`src/rtl/led_mmio_scheduler.sv`:
```
// Memory-mapped LED scheduler: PATTERN/MODE/PERIOD registers, a prescaler
// and static/blink/chase display sequencing onto a 4-LED data word.
module led_mmio_scheduler #(
    parameter logic [31:0] BASE_ADDR      = 32'h0000_1000,
    parameter logic [31:0] DEFAULT_PERIOD = 32'd50_000_000
) (
    input  logic        clk,
    input  logic        reset,
    input  logic [31:0] addr,
    input  logic [31:0] wdata,
    input  logic        we,
    input  logic        re,
    output logic [31:0] rdata,
    output logic        rvalid,
    output logic [31:0] led_data,
    output logic        tick
);

    localparam logic [1:0] OFS_PATTERN = 2'd0;
    localparam logic [1:0] OFS_MODE    = 2'd1;
    localparam logic [1:0] OFS_PERIOD  = 2'd2;
    localparam logic [1:0] OFS_STATUS  = 2'd3;

    localparam logic [1:0] MODE_STATIC = 2'd0;
    localparam logic [1:0] MODE_BLINK  = 2'd1;
    localparam logic [1:0] MODE_CHASE  = 2'd2;

    logic [3:0]  pattern_reg;
    logic [1:0]  mode_reg;
    logic [31:0] period_reg;
    logic [31:0] cnt_reg;
    logic        phase_reg;
    logic [3:0]  rot_reg;
    logic [31:0] led_data_reg;
    logic [31:0] rdata_reg;
    logic        rvalid_reg;
    logic        tick_reg;

    logic        hit;
    logic [1:0]  offset;
    logic        wr_pattern;
    logic        wr_mode;
    logic        wr_period;
    logic        cfg_write;
    logic        wrap;
    logic [31:0] period_next;
    logic [3:0]  rot_next;
    logic [3:0]  disp;
    logic [31:0] rd_mux;
    logic        addr_unused;

    // Word-aligned decode; byte lanes are not supported.
    assign addr_unused = ^addr[1:0];
    assign hit         = (addr[31:4] == BASE_ADDR[31:4]);
    assign offset      = addr[3:2];
    assign wr_pattern  = we && hit && (offset == OFS_PATTERN);
    assign wr_mode     = we && hit && (offset == OFS_MODE);
    assign wr_period   = we && hit && (offset == OFS_PERIOD);
    assign cfg_write   = wr_pattern || wr_mode || wr_period;
    assign wrap        = (cnt_reg == period_reg - 32'd1);
    assign period_next = (wdata == 32'd0) ? 32'd1 : wdata;

    generate
        for (genvar gi = 0; gi < 4; gi++) begin : g_rot
            assign rot_next[gi] = rot_reg[(gi + 3) % 4];
        end
    endgenerate

    always_comb begin
        disp = 4'b0;
        case (mode_reg)
            MODE_STATIC: disp = pattern_reg;
            MODE_BLINK:  disp = phase_reg ? pattern_reg : 4'b0;
            MODE_CHASE:  disp = rot_reg;
            default:     disp = 4'b0;
        endcase
    end

    always_comb begin
        rd_mux = 32'd0;
        case (offset)
            OFS_PATTERN: rd_mux = {28'd0, pattern_reg};
            OFS_MODE:    rd_mux = {30'd0, mode_reg};
            OFS_PERIOD:  rd_mux = period_reg;
            OFS_STATUS:  rd_mux = {26'd0, phase_reg, (mode_reg != 2'd0), disp};
            default:     rd_mux = 32'd0;
        endcase
    end

    always_ff @(posedge clk) begin
        if (reset) begin
            pattern_reg  <= 4'd0;
            mode_reg     <= 2'd0;
            period_reg   <= DEFAULT_PERIOD;
            cnt_reg      <= 32'd0;
            phase_reg    <= 1'b1;
            rot_reg      <= 4'd0;
            led_data_reg <= 32'd0;
            rdata_reg    <= 32'd0;
            rvalid_reg   <= 1'b0;
            tick_reg     <= 1'b0;
        end else begin
            if (wr_pattern) pattern_reg <= wdata[3:0];
            if (wr_mode)    mode_reg    <= wdata[1:0];
            if (wr_period)  period_reg  <= period_next;

            // A configuration store restarts the sequence from a known point.
            if (cfg_write || wrap) cnt_reg <= 32'd0;
            else                   cnt_reg <= cnt_reg + 32'd1;
            tick_reg <= wrap && !cfg_write;

            if (cfg_write)
                phase_reg <= 1'b1;
            else if (wrap && mode_reg == MODE_BLINK)
                phase_reg <= ~phase_reg;

            if (wr_pattern)
                rot_reg <= wdata[3:0];
            else if (wr_mode)
                rot_reg <= pattern_reg;
            else if (wrap && mode_reg == MODE_CHASE)
                rot_reg <= rot_next;

            led_data_reg <= {28'd0, disp};
            rvalid_reg   <= re && hit;
            if (re && hit) rdata_reg <= rd_mux;
        end
    end

    assign rdata    = rdata_reg;
    assign rvalid   = rvalid_reg;
    assign led_data = led_data_reg;
    assign tick     = tick_reg;

endmodule

```
`config.mk`:
```
export PLATFORM = ihp-sg13g2
export DESIGN_NAME = led_mmio_scheduler
export DESIGN_NICKNAME = d
export VERILOG_FILES = /design/src/rtl/led_mmio_scheduler.sv
export SDC_FILE = /design/constraint.sdc
export NUM_CORES = 1
export LEC_CHECK = 0
export BUFFER_PORTS_ARGS = -buffer_cell sg13g2_buf_4
export CAP_MARGIN = 20
export CORE_MARGIN = 24
export CORE_UTILIZATION = 45
export CTS_CLUSTER_DIAMETER = 80
export DETAILED_ROUTE_END_ITERATION = 12
export GPL_TIMING_DRIVEN = 0
export PLACE_DENSITY = 0.71
export SETUP_SLACK_MARGIN = 0.05
export SKIP_LAST_GASP = 1
export SLEW_MARGIN = 20
export SYNTH_ARGS = -nofsm -noshare
export SYNTH_HDL_FRONTEND = slang
export SYNTH_SLANG_ARGS = --single-unit
```
`constraint.sdc`:
```
create_clock -name clk -period 2.2 [get_ports clk]
set_input_delay 0.11 -clock clk [delete_from_list [all_inputs] [get_ports clk]]
set_output_delay 0.11 -clock clk [all_outputs]
set_load 0.05 [all_outputs]
```
==> reports/summary.md, run 1 <==
In the layout the commonest cells are sg13g2_tiehi, sg13g2_buf_1, sg13g2_dfrbpq_1, sg13g2_buf_4, sg13g2_nand2_1. In the final design database the tool counted 1188 nets. The die span in x works out to 211 um. The floorplan step defined a die boundary enclosing 0.0446 mm^2. The synthesis warning total is 1, and the effective utilization at floorplan is 46.3%. The total overflow reported by the global router came out at 0. The wire length per cell was 24.6 um. For the final instance area, the log shows 0.0171 mm^2. Wire segments on Metal4 add up to 863 um in the final route.

Row generation in the floorplan step produced 42 rows. In the post-synthesis netlist, the biggest area contributors are sg13g2_dfrbpq_1, sg13g2_nand2_1, sg13g2_mux2_1, sg13g2_xnor2_1, sg13g2_buf_1. The number of antenna violations at the first check in global routing was 0. TritonCTS built the clock tree.

The number of hold violations in the final report is 0, and the detail-routed via count per cell is 5.39. At the later pin of the worst-skew pair, clock insertion delay measures 370 ps. The worst hold path terminates at period_reg[13]. The cell chosen for the clock root is sg13g2_buf_8. Summing all placed instances gives a cell area of 0.0147 mm^2. For the final weighted congestion of routability-driven global placement, the log shows 0.603. The worst setup path is captured at a flop. In this run the worst path has a maximum fanout of 8. The vertical extent of the die was 211 um.

The worst register-to-register path begins at period_reg[0]. The ratio of total power to cell area works out to 355 mW/mm^2. Total power for the finished layout comes to 0.00606 W.

The transition time at the pin with the least slew margin was 417 ps; the sum of negative setup slack was 0 ps. The maximum number of pins on one net before global-route repair is 17. The highest clock rate was 476 MHz; the synthesis-to-layout area growth was 42.4%. The well tap count is 0.

The largest single stage delay on the critical path is 210 ps. The first detailed-routing pass ran for 4 iterations. The top routing layer in use was Metal4. Across the routed clock network, the largest skew measured is 7.11 ps. In this run the cell area of the synthesized design comes to 0.0120 mm^2.

The critical path is of the reg -> reg type. For the final count of pins violating max slew, the log shows 0. The fraction of final layout cells with drive strength greater than 1 is 19.1%.

Traced cell by cell, the critical path runs through buf_8 -> nor4_2 -> nand3_1 -> buf_4 -> nor4_2 -> buf_1 -> a221oi_1 -> nand3b_1 -> buf_4 -> and2_2 -> a21o_1 -> buf_8 -> buf_16 -> buf_16 -> nor2_2. The class of the most critical hold timing path was in -> reg. The logs give 1 for the max-fanout violation count and 6109 for the total via count in the routed design.

The tools report the final core utilization as 65.9%. The end of the worst register-to-register path was cnt_reg[7]. STA classifies the critical path startpoint as a flop. Summed over its instances, the top area cell type makes up 46.2% of the synthesized netlist area. The sequential fraction of the synthesis area came out at 46.2%. The quantity of I/O buffers inserted on ports was 101. The required arrival time at the worst endpoint came out at 2440 ps.

The synthesized netlist contains 36 unique library cells. The tools report the clock net sink count as 113. The routed design has 27.9 mm of wire.

The number of setup violations in the final report is 0. The run gives 0.0259 mm^2 as the floorplan core area. The worst hold path begins at wdata[13].

The wire length on Metal2 was 14.2 mm. Setup repair after global routing could not meet its margin everywhere. The checks that failed: fanout limit.

The tools report the number of H-tree levels as 5. The number of global-route vias before repair is 6204. The standard cell with the maximum stage delay on the critical path is sg13g2_nand3b_1. Counting along the longest clock path gives a buffer depth of 3. The mean instance size in the synthesized netlist was 16.0 um^2. The HPWL reported at the end of detailed placement is 21.2 mm.

Across all register-to-register paths, the minimum setup slack is 100 ps. 0 antenna diodes ended up in the layout. The top-level port count is 134. Among all flip-flop cells after synthesis, the most frequent one is sg13g2_dfrbpq_1. Measured in cells, the most critical reg-to-reg path has a length of 15. The first global-routing pass estimated 42.8 mm of wire. For the largest voltage drop on the vdd net, the log shows 6720 uV. The worst hold path was traced through 4 stages. The run finished, with violations left. Once detail routing completed, the nets flagged for antenna violations numbered 0. The minimum clock period came out at 2100 ps. In this run, the number of DRC markers left after iteration 0 of detailed routing was 271.

The run gives 2340 ps as the data arrival time of the critical path. The TritonCTS buffer count came out at 49. For this design the static power due to leakage is 679 nW. For the all-layer global routing usage, the log shows 8.33%.

The number of violations of the max-capacitance limit is 0, and the clock edge transition at the registers on the reported setup and hold paths is 20 ps. Summed over all instances, the cell type with the most area after synthesis is sg13g2_dfrbpq_1. The part of the cycle the worst path needs was 95.4%.

The number of storage elements in the synthesis netlist works out to 113. The routed design uses 12.8 mm of Metal3 wire. The worst-case headroom to the max-slew limit was 83.4%. After detailed routing, the number of remaining DRC violations is 0. The cell count after synthesis is 752. Most common library cell in the layout ignoring fill and taps: sg13g2_tiehi.
==> report_power, final <==
part           switching [W]  total (W)  internal (W)
registers         0.00000330    0.00276       0.00276
logic               0.000149   0.000280      0.000131
clock network       0.000847    0.00302       0.00217
==> synthesized netlist by cell type (22+ instances only) <==
cell type        number
sg13g2_a21oi_1       50
sg13g2_a22oi_1       35
sg13g2_buf_1         68
sg13g2_dfrbpq_1     113
sg13g2_inv_1         44
sg13g2_mux2_1        32
sg13g2_nand2_1       81
sg13g2_nand3_1       22
sg13g2_nor2_1        36
sg13g2_nor2_2        30
sg13g2_nor4_1        32
sg13g2_xnor2_1       36
sg13g2_xor2_1        23
==> critical path: cells and delay by family (launching register included) <==
kind                   cells  cell delay [ps]
AO/OA/AOI/OAI              2              220
buffers and inverters      7              710
flip-flops                 1              170
AND/OR/NAND/NOR            6              870
==> what timing repair did <==
action                                  CTS  global route
pin swaps                                 5            31
endpoints found under the setup margin   37            24
cloned                                    0             0
hold endpoints to repair                 34             0
resized for setup                        11            15
setup buffers                             5            14
hold buffers                             30             0
==> kinds of logic (layout without fill, tap and decap cells) <==
kind of cell	count (synthesis)	count (layout)	share of synthesized area, %
muxes	32	32	4.84
other	2	141	0.121
buffers and inverters	125	367	8.50
DFF	113	113	46.2
xor gates and xnor gates	59	59	7.14
and+or+nand+nor	317	317	24.6
AOI/OAI and AO/OA	104	104	8.66
==> layer usage <==
metal	track usage (%)	vias to the layer above
Metal3	14.1	139
Metal5	0	-
Metal4	0.0979	0
Metal1	-	3232
Metal2	19.7	2738
==> through the flow <==
stage	hold WS, ps	setup WS [ps]	instances
finish	18.8	101	1133
floorplan	216	283	891
global placement	286	-67.5	992
CTS	2.95	38.1	1119
global route	3.19	-6.54	1133
detailed placement	287	-383	1020
==> worst max-delay path by stage <==
stage | start | to | slack (ps) | cells past startpoint
finish | period_reg[0] | cnt_reg[7] | 100 | 15
detailed placement | period_reg[0] | cnt_reg[7] | -380 | 14
global placement | period_reg[0] | cnt_reg[7] | -70 | 13
global route | period_reg[0] | cnt_reg[7] | -7 | 15
CTS | period_reg[3] | cnt_reg[7] | 40 | 13
floorplan | period_reg[0] | cnt_reg[28] | 280 | 13
==> area by class of cell <==
class | count | area, um^2
buffer | 81 | 780
clock buffer | 49 | 1500
inverter | 44 | 240
fill | 1277 | 8830
multi-input combinational | 512 | 5480
sequential | 113 | 5540
timing repair buffer | 178 | 2430
tie | 141 | 1020
clock inverter | 15 | 81.6
No activity file was read; power rests on OpenSTA's default activity.
==> run 2, diff against run 1 <==
- PLACE_DENSITY: 0.71 -> 0.74
- SLEW_MARGIN: 20 -> default
- clock period: 2.2 -> 1.9 ns (I/O delays scaled with it)
==> reports/summary.md, run 2 (synthesis results as in run 1) <==
The run finished, with violations left. The checks that failed: fanout limit, setup timing. The longest clock path from root to sink contains 3 buffers.

The residual DRC count came out at 0. The number of setup violations in the final report is 37, and the required arrival time at the worst endpoint is 2150 ps. For this run, the slowest stage of the critical path takes 240 ps.

The tools report the number of antenna violations at the first check in global routing as 0. The endpoint of the worst hold path is period_reg[12]. Pre-CTS setup slack: -670 ps. The standard cell with the maximum stage delay on the critical path was sg13g2_and4_1.

Row generation in the floorplan step produced 42 rows. The first global-routing pass estimated 44.3 mm of wire. The worst register-to-register path ends at cnt_reg[30].

The area of the die was 0.0446 mm^2. The post-route netlist has 19.5% of its cells at a drive strength greater than 1. The maximum fanout along the worst path was 8; the clock edge transition at the registers on the reported setup and hold paths was 20 ps.

The clock net sink count came out at 113. The fraction of power spent switching nets is 16.9%. The detail route stage leaves a number of antenna-violating nets equal to 0. Across the VDD grid, the largest voltage drop is 14400 uV.

For the final count of pins violating max slew, the log shows 0. At the later pin of the worst-skew pair, clock insertion delay measures 370 ps. The transition time at the pin with the least slew margin works out to 399 ps.

The min-delay analysis places its worst path in the category in -> reg. In the final design database the tool counted 1192 nets. The clock power share is 50.0%, and the wire length on Metal2 is 15.5 mm.

STA classifies the critical path endpoint as a flop. The tools report the reported net switching power as 0.00119 W. For this configuration, the core starts out at a cell density of 46.3%.

The wire length per cell came out at 25.4 um. The tools report the TritonCTS buffer count as 49. The HPWL reported at the end of detailed placement was 21.4 mm. The worst setup path is launched from a flop.

Using the TritonRoute via totals, the vias-per-cell ratio works out to 5.47. The floorplan core area is 0.0259 mm^2, and the share of total power in combinational logic is 4.7%. The length in cells of the worst reg-to-reg path is 13, and the number of global-route vias before repair is 6385.

The area growth from synthesis to layout is 43.0%. In this run the horizontal extent of the chip is 211 um. Setup repair after global routing could not meet its margin everywhere. Leaving out fill and tap cells, the most frequent cell in the layout is sg13g2_tiehi.

The tools report the cell chosen for the clock root as sg13g2_buf_8. The detailed router finished its first iteration with 324 violations. The cell repeated most along the worst path is sg13g2_nor4_2. The die is 211 um tall. Global routing used 8.70% of the available tracks across all layers.

For this design the top-level I/O count stands at 134. Max-cap violations in this run came to 0. The quantity of I/O buffers inserted on ports is 101. The number of hold violations in the final report is 0. The library cells used most frequently in the layout, excluding fill and tap cells, are sg13g2_tiehi, sg13g2_buf_1, sg13g2_dfrbpq_1, sg13g2_buf_4, sg13g2_nand2_1. The run gives 2290 ps as the data arrival time of the critical path. The H-tree was split into 5 levels. The setup clock skew after layout came out at 7.30 ps. Summed over all failing endpoints, the final setup total negative slack is -4620 ps. TritonCTS built the clock tree. The tools report the routed wire length on Metal3 as 12.4 mm.

The ratio of total power to cell area is 411 mW/mm^2. The analysis attributes to cell leakage a power of 684 nW. The tools report the final core utilization as 66.2%. Entering global routing, the biggest net connects 17 pins. The logs give 0.585 for the final weighted congestion of routability-driven global placement and 0 for the well tap count. The wire length after detailed routing came out at 28.8 mm. The worst hold path passes through 3 cells.

The tools report the launching point of the worst reg2reg path as period_reg[3]. Static timing analysis puts the maximum clock frequency at 489 MHz. The critical path in this run is classified as reg -> reg. The worst-case setup margin in the final layout is -147 ps, and the minimum setup slack among reg-to-reg paths is -150 ps. Summed over all layers, the global routing overflow is 0. In the finished design, the share of the clock period the worst path needs comes to 108%. The total via count in the routed design is 6222, and the internal power summed over all cells is 0.00586 W. The repair_antennas step left the layout with diodes totalling 0. Measured against its own limit, the worst slew margin works out to 84.1%. Register share of total power: 45.3%.

The worst path needs 2050 ps of the cycle, external delays included. For the max-fanout violation count, the log shows 1. Walking the worst path, the cells encountered are nor4_2 -> nand3_1 -> buf_4 -> nor4_2 -> mux2_1 -> nor4_2 -> and4_1 -> buf_8 -> a21o_1 -> buf_8 -> buf_16 -> buf_16 -> nor2_2. For the total iterations of the first detailed-routing run, the log shows 5. The startpoint identified for the worst hold timing path is wdata[12]. The wire length on Metal4 was 884 um.
## run 2: changes by cell type in the layout (fill, tap and decap cells not counted), moves of 2 or more
cell,delta
sg13g2_nor4_1,-2
sg13g2_nor4_2,+2
sg13g2_dfrbpq_2,+2
sg13g2_buf_4,-3
sg13g2_dfrbpq_1,-2
sg13g2_buf_2,+3
sg13g2_dlygate4sd3_1,+2
## run 2: through the flow
| stage | hold WS [ps] | power, W | cells | area, um^2 |
|---|---|---|---|---|
| final | 20.3 | 0.00705 | 1137 | 17200 |
| after CTS | 1.82 | 0.00705 | 1130 | 17000 |
| after global placement | 270 | 0.00347 | 992 | 14500 |
| after floorplan | 201 | 0.00337 | 891 | 13000 |
| after global routing | 5.37 | 0.00724 | 1137 | 17200 |
| after detailed placement | 265 | 0.00348 | 1020 | 14700 |
## run 2: critical path, delay by kind of cell, from the launching register on
kind / cells / cell delay (ps)
flops: 1 / 200
buf+inv: 5 / 460
compound gates: 1 / 120
simple gates: 6 / 920
mux: 1 / 220
## run 2: layer usage
layer	vias to the layer above	GRT usage (%)	part of all wire, %
Metal1	3240	-	-
Metal2	2809	21.7	54
Metal3	167	13.8	43
Metal4	6	0.166	3.1
Metal5	-	0	0.20
## run 2: how the worst max path moves through the flow
| stage | end | depth (start not counted) | startpoint |
|---|---|---|---|
| final | cnt_reg[30] | 13 | period_reg[3] |
| after global routing | cnt_reg[30] | 13 | period_reg[21] |
| after CTS | cnt_reg[7] | 14 | period_reg[0] |
| after detailed placement | cnt_reg[30] | 14 | period_reg[1] |
| after global placement | cnt_reg[25] | 12 | period_reg[11] |
| after floorplan | cnt_reg[28] | 12 | period_reg[15] |
## run 2: final cells by class
class / instances / area, um^2
plain buffers: 80 / 766
clock buffers: 49 / 1500
clock inverters: 15 / 81.6
fillers: 1234 / 8750
inverters: 44 / 240
multi-input cells: 512 / 5500
flip-flops and latches: 113 / 5550
tie cells: 141 / 1020
repair buffers: 183 / 2490
## run 2: power groups by stage
stage | clock [W] | sequential, W | combinational, W
after floorplan | 0 | 0.00322 | 0.000153
after CTS | 0.00354 | 0.00319 | 0.000316
after global placement | 0 | 0.00322 | 0.000248
final | 0.00353 | 0.00319 | 0.000330
after global routing | 0.00369 | 0.00319 | 0.000353
after detailed placement | 0 | 0.00322 | 0.000258
## run 2: timing repair
action / in CTS / in global routing
gates resized for setup: 19 / 15
endpoints found under the hold margin: 39 / 0
hold buffers: 32 / 0
pin swaps: 38 / 8
endpoints found under the setup margin: 38 / 39
setup buffers: 14 / 8
